This design was run with a modified .lib file in place of the original IHP SG13G2 PDK's. Gate delays, capacitances and power were changed (see the excerpt below), so these are not the results of the original IHP SG13G2. The PDK's .lef, .gds and wire RC files are unchanged.

[src/rtl/emmc_pattern_tester.sv]
// Write/read-back pattern tester that drives an eMMC transfer state machine and scores each block pass.
// Optional watchdog: define EMMC_PATTERN_TESTER_TIMEOUT_EN to force a failing EVAL after 2^24-1 stalled cycles.
module emmc_pattern_tester #(
  parameter int BLK_BYTES   = 512,
  parameter bit STOP_ON_ERR = 1'b0
) (
  input  logic                         clk_core,
  input  logic                         rst_tk,
  input  logic                         run_i,
  output logic                         sm_we_o,
  output logic                         sm_start_o,
  output logic [7:0]                   sm_dat_o,
  input  logic [7:0]                   sm_dat_i,
  input  logic                         sm_dvalid_i,
  input  logic                         sm_ready_i,
  output logic                         busy_o,
  output logic [15:0]                  pass_cnt_o,
  output logic [15:0]                  err_cnt_o,
  output logic                         fail_o,
  output logic [$clog2(BLK_BYTES)-1:0] err_idx_o,
  output logic [2:0]                   dbg_state_o
);

  localparam int IW   = $clog2(BLK_BYTES);
  localparam int IDXW = IW + 1;
  localparam logic [IDXW-1:0] BLK_CNT = IDXW'(BLK_BYTES);

  typedef enum logic [2:0] {
    S_IDLE    = 3'd0,
    S_WR_REQ  = 3'd1,
    S_WR_XFER = 3'd2,
    S_RD_REQ  = 3'd3,
    S_RD_XFER = 3'd4,
    S_EVAL    = 3'd5
  } state_t;

  // Handshake: sm_start_o is held until the state machine reports busy (sm_ready_i=0);
  // each sm_dvalid_i pulse moves exactly one byte; sm_ready_i rising ends the transfer.

  state_t           state_q, state_d;
  logic             start_q, start_d;
  logic             we_q, we_d;
  logic             busy_q, busy_d;
  logic [IDXW-1:0]  idx_q, idx_d;
  logic [15:0]      pass_q, pass_d;
  logic [15:0]      err_q, err_d;
  logic             fail_q, fail_d;
  logic [IW-1:0]    err_idx_q, err_idx_d;
  logic             err_seen_q, err_seen_d;
  logic [15:0]      tally_q, tally_d;
  logic [7:0]       pat;

`ifdef EMMC_PATTERN_TESTER_TIMEOUT_EN
  logic [23:0]      wd_q, wd_d;
`endif

  function automatic logic [15:0] sat_add(input logic [15:0] a, input logic [15:0] b);
    logic [16:0] s;
    s = {1'b0, a} + {1'b0, b};
    return s[16] ? 16'hFFFF : s[15:0];
  endfunction

  assign pat = 8'(idx_q) ^ pass_q[7:0];

  always_comb begin
    state_d    = state_q;
    start_d    = start_q;
    we_d       = we_q;
    idx_d      = idx_q;
    pass_d     = pass_q;
    err_d      = err_q;
    fail_d     = fail_q;
    err_idx_d  = err_idx_q;
    err_seen_d = err_seen_q;
    tally_d    = tally_q;
    case (state_q)
      S_IDLE: begin
        if (run_i && sm_ready_i && !(STOP_ON_ERR && fail_q)) begin
          state_d = S_WR_REQ;
          start_d = 1'b1;
          we_d    = 1'b1;
          idx_d   = '0;
          tally_d = '0;
        end
      end
      S_WR_REQ: begin
        if (!sm_ready_i) begin
          state_d = S_WR_XFER;
          start_d = 1'b0;
        end
      end
      S_RD_REQ: begin
        if (!sm_ready_i) begin
          state_d = S_RD_XFER;
          start_d = 1'b0;
        end
      end
      S_WR_XFER, S_RD_XFER: begin
        if (sm_dvalid_i) begin
          if (idx_q < BLK_CNT) begin
            idx_d = idx_q + 1'b1;
            if (state_q == S_RD_XFER && sm_dat_i != pat) begin
              tally_d = sat_add(tally_q, 16'd1);
              if (!err_seen_q) begin
                err_seen_d = 1'b1;
                err_idx_d  = idx_q[IW-1:0];
              end
            end
          end else begin
            tally_d = sat_add(tally_q, 16'd1);
          end
        end
        // A strobe coinciding with the ready rise is already in idx_d, so it is not counted missing.
        if (sm_ready_i) begin
          tally_d = sat_add(tally_d, 16'(BLK_CNT - idx_d));
          if (state_q == S_WR_XFER) begin
            state_d = S_RD_REQ;
            start_d = 1'b1;
            we_d    = 1'b0;
            idx_d   = '0;
          end else begin
            state_d = S_EVAL;
          end
        end
      end
      S_EVAL: begin
        if (tally_q == 16'd0) begin
          pass_d = sat_add(pass_q, 16'd1);
        end else begin
          err_d  = sat_add(err_q, tally_q);
          fail_d = 1'b1;
        end
        state_d = S_IDLE;
      end
      default: begin
        state_d = S_IDLE;
        start_d = 1'b0;
        we_d    = 1'b0;
      end
    endcase

`ifdef EMMC_PATTERN_TESTER_TIMEOUT_EN
    if (state_q == S_IDLE || sm_dvalid_i || state_d != state_q) begin
      wd_d = '0;
    end else begin
      wd_d = wd_q + 24'd1;
    end
    if (state_q != S_IDLE && state_q != S_EVAL && wd_q == 24'hFFFFFF) begin
      state_d = S_EVAL;
      start_d = 1'b0;
      we_d    = 1'b0;
      tally_d = 16'(BLK_BYTES);
      wd_d    = '0;
    end
`endif

    busy_d = (state_d != S_IDLE);
  end

  always_ff @(posedge clk_core or posedge rst_tk) begin
    if (rst_tk) begin
      state_q    <= S_IDLE;
      start_q    <= 1'b0;
      we_q       <= 1'b0;
      busy_q     <= 1'b0;
      idx_q      <= '0;
      pass_q     <= '0;
      err_q      <= '0;
      fail_q     <= 1'b0;
      err_idx_q  <= '0;
      err_seen_q <= 1'b0;
      tally_q    <= '0;
`ifdef EMMC_PATTERN_TESTER_TIMEOUT_EN
      wd_q       <= '0;
`endif
    end else begin
      state_q    <= state_d;
      start_q    <= start_d;
      we_q       <= we_d;
      busy_q     <= busy_d;
      idx_q      <= idx_d;
      pass_q     <= pass_d;
      err_q      <= err_d;
      fail_q     <= fail_d;
      err_idx_q  <= err_idx_d;
      err_seen_q <= err_seen_d;
      tally_q    <= tally_d;
`ifdef EMMC_PATTERN_TESTER_TIMEOUT_EN
      wd_q       <= wd_d;
`endif
    end
  end

  assign sm_we_o     = we_q;
  assign sm_start_o  = start_q;
  assign sm_dat_o    = pat;
  assign busy_o      = busy_q;
  assign pass_cnt_o  = pass_q;
  assign err_cnt_o   = err_q;
  assign fail_o      = fail_q;
  assign err_idx_o   = err_idx_q;
  assign dbg_state_o = state_q;

endmodule

[config.mk]
export PLATFORM = ihp-sg13g2
export DESIGN_NAME = emmc_pattern_tester
export DESIGN_NICKNAME = d
export VERILOG_FILES = /design/src/rtl/emmc_pattern_tester.sv
export SDC_FILE = /design/constraint.sdc
export NUM_CORES = 1
export LEC_CHECK = 0
export BUFFER_PORTS_ARGS = -buffer_cell sg13g2_buf_4
export CAP_MARGIN = 20
export CORE_MARGIN = 24
export CORE_UTILIZATION = 45
export CTS_BUF_LIST = sg13g2_buf_8
export DETAILED_ROUTE_END_ITERATION = 8
export LIB_FILES = /design/modified/sg13g2_stdcell_typ_1p20V_25C.lib
export SYNTH_ARGS = -nofsm -noshare
export SYNTH_HDL_FRONTEND = slang
export SYNTH_SLANG_ARGS = --single-unit
[constraint.sdc]
create_clock -name clk_core -period 8.7 [get_ports clk_core]
set_input_delay 1.74 -clock clk_core [delete_from_list [all_inputs] [get_ports clk_core]]
set_output_delay 1.74 -clock clk_core [all_outputs]
set_load 0.01 [all_outputs]
[ihp-sg13g2_excerpts/config.mk]
# From ihp-sg13g2/config.mk (excerpt)
# A value set with ?= is a default, which the design's own settings replace.
export DONT_USE_CELLS += \
sg13g2_lgcp_1 \
sg13g2_sighold \
sg13g2_slgcp_1 \
sg13g2_dfrbp_2
export CORE_MARGIN ?= 17.5
export PLACE_DENSITY ?= 0.65
export MIN_ROUTING_LAYER    ?= Metal2
export MAX_ROUTING_LAYER    ?= Metal5
[ihp-sg13g2_excerpts/tech.lef]
# From ihp-sg13g2/lef/sg13g2_tech.lef (excerpt)
LAYER Metal1
  TYPE ROUTING ;
  DIRECTION HORIZONTAL ;
  PITCH 0.42 ;
  WIDTH 0.16 ;
END Metal1
LAYER Metal2
  TYPE ROUTING ;
  DIRECTION VERTICAL ;
  PITCH 0.48 ;
  WIDTH 0.20 ;
END Metal2
LAYER Metal3
  TYPE ROUTING ;
  DIRECTION HORIZONTAL ;
  PITCH 0.42 ;
  WIDTH 0.20 ;
END Metal3
LAYER Metal4
  TYPE ROUTING ;
  DIRECTION VERTICAL ;
  PITCH 0.48 ;
  WIDTH 0.20 ;
END Metal4
LAYER Metal5
  TYPE ROUTING ;
  DIRECTION HORIZONTAL ;
  PITCH 0.42 ;
  WIDTH 0.20 ;
END Metal5
# From ihp-sg13g2/lef/sg13g2_stdcell.lef (excerpt)
SITE CoreSite
  CLASS CORE ;
  SIZE 0.48 BY 3.78 ;
END CoreSite
[ihp-sg13g2_excerpts/setRC.tcl]
# From ihp-sg13g2/setRC.tcl (excerpt)
# Resistance in kohm and capacitance in pF, per um of wire. Final timing uses extracted values instead.
set_layer_rc -layer Metal2 -resistance 2.53519E-03 -capacitance 1.69121E-04
set_layer_rc -layer Metal3 -resistance 1.54329E-03 -capacitance 1.82832E-04
set_layer_rc -layer Metal4 -resistance 6.31424E-04 -capacitance 1.66454E-04
set_layer_rc -layer Metal5 -resistance 6.84051E-04 -capacitance 8.57431E-05
set_wire_rc -signal -resistance 2.07259E-03 -capacitance 1.73072E-04
set_wire_rc -clock -resistance 2.48603E-03 -capacitance 1.44812E-04
[ihp-sg13g2_excerpts/modified/cells.lib]
/* Modified .lib (not the original IHP SG13G2 values) */
/* Excerpt of the modified library that the flow read. It holds, for a selection of cell families,
   the type with the most instances after synthesis of the first run. Some cells of the worst setup
   path after layout of the first run are included. Some of that path's arcs have their delay table,
   with only the index points near the path's slews and loads. Of an arc's conditions, only those
   that set its delay on the path are kept. The other tables are samples, cut to their first index
   points. Other cells, attributes and tables are omitted. */
/* /design/modified/sg13g2_stdcell_typ_1p20V_25C.lib (modified) */
library (sg13g2_stdcell_typ_1p20V_25C) {
  delay_model : table_lookup;
  capacitive_load_unit (1,pf);
  leakage_power_unit : "1pW";
  time_unit : "1ns";
  voltage_unit : "1V";
  nom_voltage : 1.2;
  power_lut_template (POWER_7x7ds1) {
    variable_1 : input_transition_time;
    variable_2 : total_output_net_capacitance;
  }
  lu_table_template (TIMING_DELAY_7x7ds1) {
    variable_1 : input_net_transition;
    variable_2 : total_output_net_capacitance;
  }
  power_lut_template (passive_POWER_7x1ds1) {
    variable_1 : input_transition_time;
  }
  cell (sg13g2_a21oi_1) {
    area : 9.072;
    cell_leakage_power : 131.649;
    pin (Y) {
      direction : "output";
      function : "!((A1*A2)+B1)";
      timing () {
        related_pin : "B1";
        timing_sense : negative_unate;
        timing_type : combinational;
        when : "(A1 * !A2)";
        cell_rise (TIMING_DELAY_7x7ds1) {
          index_1 ("0.0966, 0.174");
          index_2 ("0.001, 0.0234");
          values ( \
            "0.0571794, 0.170495", \
            "0.0704502, 0.197378" \
          );
        }
      }
    }
    pin (A1) {
      direction : "input";
      capacitance : 0.00301392;
    }
    pin (A2) {
      direction : "input";
      capacitance : 0.00304949;
    }
    pin (B1) {
      direction : "input";
      capacitance : 0.00287829;
    }
  }
  cell (sg13g2_and2_1) {
    area : 9.072;
    cell_leakage_power : 214.672;
    pin (X) {
      direction : "output";
      function : "(A*B)";
    }
    pin (A) {
      direction : "input";
      capacitance : 0.00289852;
    }
    pin (B) {
      direction : "input";
      capacitance : 0.00289118;
    }
  }
  cell (sg13g2_and2_2) {
    area : 10.8864;
    pin (X) {
      direction : "output";
      function : "(A*B)";
      timing () {
        related_pin : "B";
        timing_sense : positive_unate;
        timing_type : combinational;
        cell_rise (TIMING_DELAY_7x7ds1) {
          index_1 ("0.0186, 0.0966, 0.174");
          index_2 ("0.001, 0.0468, 0.078");
          values ( \
            "0.0734244, 0.139585, 0.177009", \
            "0.101988, 0.168749, 0.206218", \
            "0.122917, 0.191169, 0.228681" \
          );
        }
      }
    }
    pin (A) {
      direction : "input";
      capacitance : 0.00289405;
    }
    pin (B) {
      direction : "input";
      capacitance : 0.00291067;
    }
  }
  cell (sg13g2_buf_1) {
    area : 7.2576;
    cell_leakage_power : 103.698;
    pin (X) {
      direction : "output";
      function : "A";
      timing () {
        related_pin : "A";
        timing_sense : positive_unate;
        timing_type : combinational;
        cell_rise (TIMING_DELAY_7x7ds1) {
          index_1 ("0.0186, 0.0966");
          index_2 ("0.0234, 0.039, 0.0648");
          values ( \
            "0.152216, 0.209736, 0.304681", \
            "0.196981, 0.254595, 0.349391" \
          );
        }
      }
    }
    pin (A) {
      direction : "input";
      capacitance : 0.00301031;
    }
  }
  cell (sg13g2_dfrbpq_1) {
    area : 48.9888;
    cell_leakage_power : 1005.72;
    pin (Q) {
      direction : "output";
      function : "IQ";
      timing () {
        related_pin : "CLK";
        timing_sense : non_unate;
        timing_type : rising_edge;
        cell_rise (TIMING_DELAY_7x7ds1) {
          index_1 ("0.0186, 0.0966, 0.174");
          index_2 ("0.001, 0.0234");
          values ( \
            "0.164128, 0.232634", \
            "0.203577, 0.272687", \
            "0.23053, 0.299513" \
          );
        }
      }
    }
    pin (CLK) {
      direction : "input";
      capacitance : 0.00387755;
      internal_power () {
        rise_power (passive_POWER_7x1ds1) {
          index_1 ("0.0186, 0.0966, 0.174");
          values ( \
            "0.0146922, 0.0141785, 0.0142136" \
          );
        }
      }
    }
    pin (D) {
      direction : "input";
      capacitance : 0.00198747;
    }
    pin (RESET_B) {
      direction : "input";
      capacitance : 0.00712132;
    }
    ff (IQ,IQN) {
      clear : "RESET_B'";
      clocked_on : "CLK";
      next_state : "D";
    }
  }
  cell (sg13g2_inv_1) {
    area : 5.4432;
    cell_leakage_power : 112.776;
    pin (Y) {
      direction : "output";
      function : "!(A)";
      timing () {
        related_pin : "A";
        timing_sense : negative_unate;
        timing_type : combinational;
        cell_fall (TIMING_DELAY_7x7ds1) {
          index_1 ("0.174, 0.3294");
          index_2 ("0.001, 0.0234");
          values ( \
            "0.058976, 0.177717", \
            "0.0748427, 0.237323" \
          );
        }
      }
    }
    pin (A) {
      direction : "input";
      capacitance : 0.00309685;
    }
  }
  cell (sg13g2_mux2_1) {
    area : 18.144;
    cell_leakage_power : 325.167;
    pin (X) {
      direction : "output";
      function : "(!S*A0)+(S*A1)";
      timing () {
        related_pin : "S";
        timing_sense : negative_unate;
        timing_type : combinational;
        when : "(A0 * !A1)";
        cell_rise (TIMING_DELAY_7x7ds1) {
          index_1 ("0.0186, 0.0966");
          index_2 ("0.039, 0.0648, 0.108");
          values ( \
            "0.244481, 0.321173, 0.449402", \
            "0.280239, 0.357032, 0.48516" \
          );
        }
      }
    }
    pin (A0) {
      direction : "input";
      capacitance : 0.00350349;
    }
    pin (A1) {
      direction : "input";
      capacitance : 0.00363461;
    }
    pin (S) {
      direction : "input";
      capacitance : 0.00636339;
    }
  }
  cell (sg13g2_nand2_1) {
    area : 7.2576;
    cell_leakage_power : 109.682;
    pin (Y) {
      direction : "output";
      function : "!(A*B)";
      internal_power () {
        related_pin : "B";
        rise_power (POWER_7x7ds1) {
          index_1 ("0.0186, 0.0966, 0.174");
          index_2 ("0.001, 0.0234");
          values ( \
            "0.0020716, 0.00222829", \
            "0.00190959, 0.00208372", \
            "0.00203314, 0.00201823" \
          );
        }
      }
    }
    pin (A) {
      direction : "input";
      capacitance : 0.00337654;
    }
    pin (B) {
      direction : "input";
      capacitance : 0.0034844;
    }
  }
  cell (sg13g2_nand3_1) {
    area : 9.072;
    pin (Y) {
      direction : "output";
      function : "!(A*B*C)";
      timing () {
        related_pin : "B";
        timing_sense : negative_unate;
        timing_type : combinational;
        cell_rise (TIMING_DELAY_7x7ds1) {
          index_1 ("0.174, 0.3294");
          index_2 ("0.001, 0.0234");
          values ( \
            "0.0706877, 0.167977", \
            "0.0900654, 0.221799" \
          );
        }
      }
    }
    pin (A) {
      direction : "input";
      capacitance : 0.00336933;
    }
    pin (B) {
      direction : "input";
      capacitance : 0.0035211;
    }
    pin (C) {
      direction : "input";
      capacitance : 0.00348563;
    }
  }
  cell (sg13g2_nor2_1) {
    area : 7.2576;
    cell_leakage_power : 79.6066;
    pin (Y) {
      direction : "output";
      function : "!(A+B)";
      timing () {
        related_pin : "A";
        timing_sense : negative_unate;
        timing_type : combinational;
        cell_fall (TIMING_DELAY_7x7ds1) {
          index_1 ("0.0186, 0.0966");
          index_2 ("0.001, 0.0234, 0.039, 0.0648");
          values ( \
            "0.0221294, 0.0674604, 0.0979062, 0.148084", \
            "0.0452643, 0.108457, 0.141173, 0.192238" \
          );
        }
      }
    }
    pin (A) {
      direction : "input";
      capacitance : 0.00380085;
    }
    pin (B) {
      direction : "input";
      capacitance : 0.00364882;
    }
  }
  cell (sg13g2_o21ai_1) {
    area : 9.072;
    cell_leakage_power : 177.296;
    pin (Y) {
      direction : "output";
      function : "!((A1+A2)*B1)";
      timing () {
        related_pin : "A1";
        timing_sense : negative_unate;
        timing_type : combinational;
        cell_fall (TIMING_DELAY_7x7ds1) {
          index_1 ("0.174, 0.3294");
          index_2 ("0.001, 0.0234");
          values ( \
            "0.0817963, 0.187731", \
            "0.101438, 0.23164" \
          );
        }
      }
      internal_power () {
        related_pin : "B1";
        rise_power (POWER_7x7ds1) {
          index_1 ("0.0186, 0.0966, 0.174");
          index_2 ("0.001, 0.0234, 0.039");
          values ( \
            "0.00162257, 0.00211461, 0.00210731", \
            "0.00147563, 0.00188848, 0.00192582", \
            "0.00161769, 0.00174989, 0.00188053" \
          );
        }
      }
    }
    pin (A1) {
      direction : "input";
      capacitance : 0.0043493;
    }
    pin (A2) {
      direction : "input";
      capacitance : 0.00430937;
    }
    pin (B1) {
      direction : "input";
      capacitance : 0.00414042;
    }
  }
  cell (sg13g2_or2_1) {
    area : 9.072;
    cell_leakage_power : 142.47;
    pin (X) {
      direction : "output";
      function : "(A+B)";
      timing () {
        related_pin : "A";
        timing_sense : positive_unate;
        timing_type : combinational;
        cell_rise (TIMING_DELAY_7x7ds1) {
          index_1 ("0.0186, 0.0966, 0.174");
          index_2 ("0.001, 0.0234");
          values ( \
            "0.060876, 0.132128", \
            "0.101013, 0.17283", \
            "0.126897, 0.199653" \
          );
        }
      }
    }
    pin (A) {
      direction : "input";
      capacitance : 0.00330813;
    }
    pin (B) {
      direction : "input";
      capacitance : 0.00307814;
    }
  }
  cell (sg13g2_xor2_1) {
    area : 14.5152;
    cell_leakage_power : 195.906;
    pin (X) {
      direction : "output";
      function : "(A^B)";
      timing () {
        related_pin : "B";
        timing_sense : positive_unate;
        timing_type : combinational;
        when : "!A";
        cell_rise (TIMING_DELAY_7x7ds1) {
          index_1 ("0.174, 0.3294");
          index_2 ("0.001, 0.0234");
          values ( \
            "0.154236, 0.312427", \
            "0.192274, 0.350853" \
          );
        }
      }
    }
    pin (A) {
      direction : "input";
      capacitance : 0.00568782;
    }
    pin (B) {
      direction : "input";
      capacitance : 0.00508425;
    }
  }
}
The following results are with the modified .lib, not the original.
-- The excerpt's cells in the synthesized netlist of the first run
- instances and area (cell type ; count ; total area (um^2)):
    o21ai_1 ; 89 ; 807.4
    nand2_1 ; 78 ; 566.1
    dfrbpq_1 ; 75 ; 3674.2
    nor2_1 ; 70 ; 508.0
    a21oi_1 ; 51 ; 462.7
    inv_1 ; 39 ; 212.3
    xor2_1 ; 33 ; 479.0
    buf_1 ; 31 ; 225.0
    and2_1 ; 26 ; 235.9
    nand3_1 ; 26 ; 235.9
    mux2_1 ; 24 ; 435.5
    or2_1 ; 14 ; 127.0
    and2_2 ; 1 ; 10.9
    types not in the excerpt (21) ; 252 ; 3245.4
    all cells ; 809 ; 11225.1

-- Cell delays on the worst setup path of the routed design of the first run
Extracted parasitics: loads include the wires, and delays are computed at the effective capacitance, not at the whole load.
- kind: input -> register
- arrival at the input port: 1.7400 ns
- arc by arc (cell type ; timing arc ; edge in and out ; input wire delay (ns) ; input slew (ns) ; load capacitance (pF) ; arc delay (ns) ; output arrival (ns)):
    buf_4 ; A -> X ; rise -> rise ; 0.0002 ; 0.0003 ; 0.0080 ; 0.0882 ; 1.8283
    buf_1 ; A -> X ; rise -> rise ; 0.0001 ; 0.0328 ; 0.0362 ; 0.2073 ; 2.0357
    inv_1 ; A -> Y ; rise -> fall ; 0.0006 ; 0.2019 ; 0.0111 ; 0.1188 ; 2.1550
    nor3_1 ; B -> Y ; fall -> rise ; 0.0000 ; 0.0864 ; 0.0285 ; 0.2989 ; 2.4539
    nand4_1 ; D -> Y ; rise -> fall ; 0.0006 ; 0.3344 ; 0.0052 ; 0.1868 ; 2.6413
    a21oi_1 ; B1 -> Y ; fall -> rise ; 0.0000 ; 0.1158 ; 0.0099 ; 0.1067 ; 2.7481
    nor2_1 ; A -> Y ; rise -> fall ; 0.0001 ; 0.0926 ; 0.0243 ; 0.1081 ; 2.8562
    mux2_1 ; S -> X ; fall -> rise ; 0.0003 ; 0.0816 ; 0.0404 ; 0.2773 ; 3.1339
    xor2_1 ; B -> X ; rise -> rise ; 0.0006 ; 0.1842 ; 0.0129 ; 0.2407 ; 3.3752
    nand4_1 ; D -> Y ; rise -> fall ; 0.0001 ; 0.1935 ; 0.0169 ; 0.2582 ; 3.6335
    nand3_1 ; B -> Y ; fall -> rise ; 0.0002 ; 0.2207 ; 0.0156 ; 0.1465 ; 3.7802
    and2_2 ; B -> X ; rise -> rise ; 0.0000 ; 0.1124 ; 0.0298 ; 0.1483 ; 3.9285
    buf_1 ; A -> X ; rise -> rise ; 0.0002 ; 0.0672 ; 0.0436 ; 0.2541 ; 4.1828
    o21ai_1 ; A1 -> Y ; rise -> fall ; 0.0010 ; 0.2411 ; 0.0046 ; 0.1089 ; 4.2928
    a221oi_1 ; A1 -> Y ; fall -> rise ; 0.0000 ; 0.0648 ; 0.0040 ; 0.1206 ; 4.4134
- arrival time: 4.4134 ns
- data required time: 8.9126 ns
- setup slack: 4.4991 ns

The following results are with the modified .lib, not the original.
==> out/qor.yml, run 1 <==
logic_synthesis:
  syn_inst: 809
  avgSynthCellArea_um2: 13.9
  synth-seq-cells: 75
  synth_cell_types: 34
  syn_nets: 822
  ys_seq_area_share_pct: 32.7
  yosys_warnings: 1
  syn-cell-area_um2: 11200
clocking:
  cts.root.buffer_cell: "buf_8"
  ctsResizeCount: 0
  cts_max_level: 4
  cts_hold_buf: 0
  cts_made_buffers: 17
  path_clk_slew_ns: 0.05
  clk_path_buf_depth: 2
  cts.sinks: 75
  tritoncts: "done"
  post-cts-setup-buffers: 0
  insertion_delay_ns: 0.36
detailed_routing:
  drt_first_pass_iters: 4
  wl_mm: 23.5
  vias: 6024
  vias_per_cell: 6.77
  wl_per_cell_um: 26.4
  drc: 0
  drt_iter0_markers: 460
  ant_nets: 0
timing:
  timing.setup.tns_ns: 0
  rsz0062_at_grt: "false"
  tightest_slew_ns: 0.471
  finClkSkew_ns: 0.00906
  slew_viol_final: 0
  drv_fanout: 1
  timing.final.crit_share_pct: 48.3
  fin_crit_ns: 4.20
  finalSetupViolCount: 0
  max_freq_mhz: 238
  hold_violations: 0
  holdWs_ns: 0.312
  relSlewSlack_pct: 81.2
run:
  max_cap_violations: 0
worst_setup_path:
  rrSetupSlack_ns: 5.51
  start_kind: "primary input"
  cp.arrival_ns: 4.41
  worstSetupEndpointType: "flop"
  crit_type: "in2reg"
  cp.required_ns: 8.91
  r2r-start: "idx_q[6]"
  rr_worst_depth: 14
  worst_r2r_endpoint: "tally_q[0]"
  crit_fanout: 8
cells_and_area:
  diodes: 0
  drive_gt1_share_pct: 10.6
  fin_nets: 900
  utilization_pct: 50.3
  seqCellArea_um2: 3670
  areaGrowthSynthToFinish_pct: 9.67
  fillers: 1427
  multi_input_area_um2: 6590
power:
  internal_power_w: 0.00109
  irDropWorstVdd_mv: 2.60
  power_frac_clock_pct: 16.9
  power.switching_w: 0.000476
  leakage_nw: 1100
  p_seq_share_pct: 47.9
  powerDensity_nw_per_um2: 128
  p_sw_share_pct: 30.3
  p_comb_share_pct: 35.2
outcome:
  status: "finished with violations"
  violations: "max-fanout violations"
die:
  core_area_um2: 24500
  tapCellCount: 0
  rows: 41
  dieArea_um2: 42400
  fp.dieH_um: 206
  initial_utilization_pct: 45.9
  ios: 69
  die_w_um: 206
global_route:
  antenna_found_initial: 0
  grt_pass1_vias: 5861
  grt_usage_pct: 7.53
  grt_max_degree: 17
  grt-ovfl-total: 0
  grt_first_pass_wirelength_mm: 37.6
worst_hold_path:
  min_path_type: "reg2reg"
  min_from: "err_idx_o[4]"
  hold_depth: 2
  hold_end: "err_idx_o[4]"
placed_design:
  place_congestion: 0.550
  dp_hpwl_mm: 18.9
  portBuffers: 68
placed cells by master (no fill, tap or decap):
cell type	netlist	routed
a21o_1	16	16
a21oi_1	51	51
a221oi_1	29	29
a22oi_1	15	15
and2_1	26	26
and2_2	1	1
and3_1	9	9
and4_1	21	21
and4_2	1	1
buf_1	31	58
buf_4	6	68
buf_8	9	17
dfrbpq_1	75	75
inv_1	39	44
mux2_1	24	24
nand2_1	78	78
nand2b_1	18	18
nand3_1	26	26
nand3b_1	8	8
nand4_1	19	19
nor2_1	70	70
nor2b_1	7	7
nor2b_2	1	1
nor3_1	16	16
nor4_1	11	11
nor4_2	6	6
o21ai_1	89	89
or2_1	14	14
or3_1	7	7
or4_1	7	7
xnor2_1	25	25
xor2_1	33	33
per-stage QoR:
stage	area, µm²	power [W]	std cells	setup WS [ns]
final	12300	0.00157	890	4.50
after global routing	12300	0.00165	890	4.26
after CTS	12300	0.00157	890	4.57
after detailed placement	11900	0.00131	868	4.19
after global placement	11900	0.00130	868	4.31
after floorplan	11200	0.00120	809	4.62
layout make-up:
class / count / share of cell area, %
Sequential cell: 75 / 29.8
Clock buffer: 17 / 3.26
Timing Repair Buffer: 126 / 11.4
Clock inverter: 5 / 0.221
Inverter: 39 / 1.72
Multi-Input combinational cell: 628 / 53.5
registers in the layout (all words and copies together) (netlist names):
| signal | flops |
|---|---|
| busy_o | 1 |
| dbg_state_o | 3 |
| err_cnt_o | 16 |
| err_idx_o | 9 |
| err_seen_q | 1 |
| fail_o | 1 |
| idx_q | 10 |
| pass_cnt_o | 16 |
| sm_start_o | 1 |
| sm_we_o | 1 |
| tally_q | 16 |
power groups by stage:
stage                     clock network, W  logic, W  registers [W]
after floorplan                          0  0.000448       0.000748
after global placement                   0  0.000538       0.000760
after detailed placement                 0  0.000548       0.000762
after CTS                         0.000272  0.000549       0.000753
after global routing              0.000286  0.000604       0.000758
final                             0.000266  0.000553       0.000753
worst max-delay path by stage:
stage | start | to | slack [ns] | cells past startpoint
after floorplan | rst_tk | busy_o | 4.62 | 1
after global routing | sm_dvalid_i | tally_q[0] | 4.26 | 15
after detailed placement | sm_dvalid_i | tally_q[7] | 4.19 | 15
after global placement | sm_dvalid_i | tally_q[7] | 4.31 | 15
after CTS | sm_dvalid_i | tally_q[7] | 4.57 | 15
final | sm_dvalid_i | tally_q[0] | 4.50 | 15
per-layer routing:
metal,routed length [µm],track usage [%],vias up
Metal1,-,-,3065
Metal2,12100,18.7,2765
Metal5,0,0,-
Metal3,10500,12.0,194
Metal4,841,0.167,0
cell families (layout without fill, tap and decap cells):
group	Yosys count	after routing	synth area share (%)
AND/OR/NAND/NOR	346	346	29.0
AO/OA/AOI/OAI	200	200	18.3
buffers and inverters	106	187	8.58
flip-flops	75	75	32.7
XOR/XNOR	58	58	7.50
multiplexers	24	24	3.88
worst max-delay path, stage by stage:
cell and delay, ns:
buf_4 0.09, buf_1 0.21, inv_1 0.12, nor3_1 0.30, nand4_1 0.19, a21oi_1 0.11
nor2_1 0.11, mux2_1 0.28, xor2_1 0.24, nand4_1 0.26, nand3_1 0.15, and2_2 0.15
buf_1 0.25, o21ai_1 0.11, a221oi_1 0.12
synth_stat cells, drive strengths merged:
cell type / n / area [µm²]
nor2b: 8 / 76.2
or3: 7 / 88.9
a22oi: 15 / 163
o21ai: 89 / 807
nand4: 19 / 207
a21oi: 51 / 463
buf: 67 / 751
or4: 7 / 102
xnor2: 25 / 363
xor2: 33 / 479
nor3: 16 / 145
nand2b: 18 / 163
nand3b: 8 / 102
nand2: 78 / 566
mux2: 24 / 435
inv: 39 / 212
nand3: 26 / 236
nor4: 17 / 250
nor2: 70 / 508
and4: 22 / 321
dfrbpq: 75 / 3670
and2: 27 / 247
or2: 14 / 127
a221oi: 29 / 421
a21o: 16 / 203
and3: 9 / 114
Power figures use the tool's default switching activity.
==> inputs of run 2 (changes only) <==
- PLACE_DENSITY: unset -> 0.66
- clock period: 8.7 -> 3.6 ns (I/O delays scaled with it)
The following results are with the modified .lib, not the original.
==> out/qor.yml, run 2 (synthesis results as in run 1) <==
run:
  max_cap_violations: 0  # unchanged
detailed_routing:
  vias: 6075  # +0.85%
  vias_per_cell: 6.78  # +0.17%
  wl_per_cell_um: 26.9  # +2.0%
  drc: 0  # unchanged
  ant_nets: 0  # unchanged
  drt_iter0_markers: 347  # -25%
  drt_first_pass_iters: 4  # unchanged
  wl_mm: 24.1  # +2.7%
cells_and_area:
  drive_gt1_share_pct: 10.9  # +0.38 points
  layout.cells.most_common: "o21ai_1"
  fillers: 1429  # +0.14%
  final_area_um2: 12400  # +0.41%
  areaGrowthSynthToFinish_pct: 10.1
  diodes: 0  # unchanged
  fin_nets: 906  # +0.67%
  final_cell_mix: "o21ai_1, nand2_1, dfrbpq_1"
placed_design:
  portBuffers: 68  # unchanged
  placed_area_um2: 11900  # +0.43%
  place_congestion: 0.542  # -1.3%
  dp_hpwl_mm: 19.4  # +2.2%
worst_setup_path:
  start_kind: "flop"
  worst_r2r_endpoint: "tally_q[0]"
  cp.required_ns: 3.80  # -5.11 ns
  cp.arrival_ns: 3.36  # -1.05 ns
  rr_worst_depth: 14  # unchanged
  r2r-start: "tally_q[2]"
  rrSetupSlack_ns: 0.45  # -5.06 ns
  crit_type: "reg2reg"
  crit_fanout: 8  # unchanged
  worstSetupEndpointType: "flop"
die:
  rows: 41  # unchanged
  core_area_um2: 24500  # unchanged
  initial_utilization_pct: 45.9  # unchanged
  fp.dieH_um: 206  # unchanged
  die_w_um: 206  # unchanged
  tapCellCount: 0  # unchanged
  dieArea_um2: 42400  # unchanged
  ios: 69  # unchanged
global_route:
  grt_pass1_vias: 6100  # +4.1%
  grt_max_degree: 17  # unchanged
  grt_first_pass_wirelength_mm: 38.7  # +3.0%
  antenna_found_initial: 0  # unchanged
  grt-ovfl-total: 0  # unchanged
  grt_usage_pct: 7.73  # +0.20 points
power:
  powerDensity_nw_per_um2: 308  # +140%
  leakage_nw: 1100  # -0.59%
  irDropWorstVdd_mv: 4.54  # +74%
clocking:
  insertion_delay_ns: 0.36  # about the same
  cts_made_buffers: 17  # unchanged
  post-cts-setup-buffers: 0  # unchanged
  ctsResizeCount: 0  # unchanged
  path_clk_slew_ns: 0.05  # about the same
  cts_max_level: 4  # unchanged
  cts.root.buffer_cell: "buf_8"
  tritoncts: "done"
  cts_hold_buf: 0  # unchanged
  cts.sinks: 75  # unchanged
  clk_path_buf_depth: 2  # unchanged
timing:
  hold_violations: 0  # unchanged
  max_freq_mhz: 317
  rsz0062_at_grt: "false"
  timing.setup.tns_ns: 0  # unchanged
  slew_viol_final: 0  # unchanged
  fin_crit_ns: 3.15
  holdWs_ns: 0.312  # -0.000161 ns
  relSlewSlack_pct: 82.0  # +0.76 points
  timing.final.crit_share_pct: 87.6
  tightest_slew_ns: 0.452  # -0.0191 ns
  finalSetupViolCount: 0  # unchanged
  drv_fanout: 1  # unchanged
  finClkSkew_ns: 0.0102  # +0.00117 ns
worst_hold_path:
  hold_depth: 1  # -1
  min_path_type: "reg2reg"
  min_from: "fail_o"
  hold_end: "fail_o"
outcome:
  violations: "max-fanout violations"
  status: "finished with violations"
## run 2: layout make-up
class / count / area, µm² / share of cell area (%)
Timing Repair Buffer: 132 / 1460 / 11.8
Clock inverter: 5 / 27.2 / 0.220
Multi-Input combinational cell: 628 / 6590 / 53.3
Sequential cell: 75 / 3670 / 29.7
Clock buffer: 17 / 401 / 3.24
Inverter: 39 / 212 / 1.72
## run 2: worst max path at each step
stage	start	end	slack [ns]
3_3_place_gp	sm_dvalid_i	tally_q[0]	0.45
2_1_floorplan	rst_tk	busy_o	0.54
3_5_place_dp	sm_dvalid_i	tally_q[0]	0.33
5_1_grt	idx_q[4]	tally_q[0]	0.25
6_report	tally_q[2]	tally_q[0]	0.45
4_1_cts	tally_q[2]	tally_q[0]	0.53
## run 2: report_power, final
| group | total, W | switching (W) | internal, W |
|---|---|---|---|
| sequential | 0.00182 | 0.0000991 | 0.00172 |
| combinational | 0.00134 | 0.000768 | 0.000574 |
| clock | 0.000639 | 0.000287 | 0.000351 |
## run 2: worst max-delay path, cell delays in order, from the launching register on
cell and delay, ns:
dfrbpq_1 0.29, nand4_1 0.23, or4_1 0.39, buf_1 0.26, nand4_1 0.10, a21oi_1 0.05, nor4_2 0.34, o21ai_1 0.20
nor4_2 0.17, nand4_1 0.26, nand3_1 0.15, and2_2 0.15, buf_2 0.18, o21ai_1 0.08, a221oi_1 0.14
## run 2: per-layer routing
layer   wire length, µm  vias up  part of all wire (%)  GRT usage (%)
Metal2            12500     2824                    52           19.1
Metal4              922        0                   3.8          0.199
Metal5                0        -                     0              0
Metal3            10700      174                    44           12.4
Metal1                -     3077                     -              -
## run 2: metrics by stage
| step | instances | util, % | total power, W | setup slack, ns |
|---|---|---|---|---|
| finish | 896 | 50.5 | 0.00380 | 0.448 |
| global route | 896 | 50.5 | 0.00399 | 0.246 |
| CTS | 896 | 50.5 | 0.00380 | 0.526 |
| detailed placement | 874 | 48.8 | 0.00317 | 0.330 |
| global placement | 874 | 48.8 | 0.00314 | 0.445 |
| floorplan | 809 | - | 0.00289 | 0.539 |
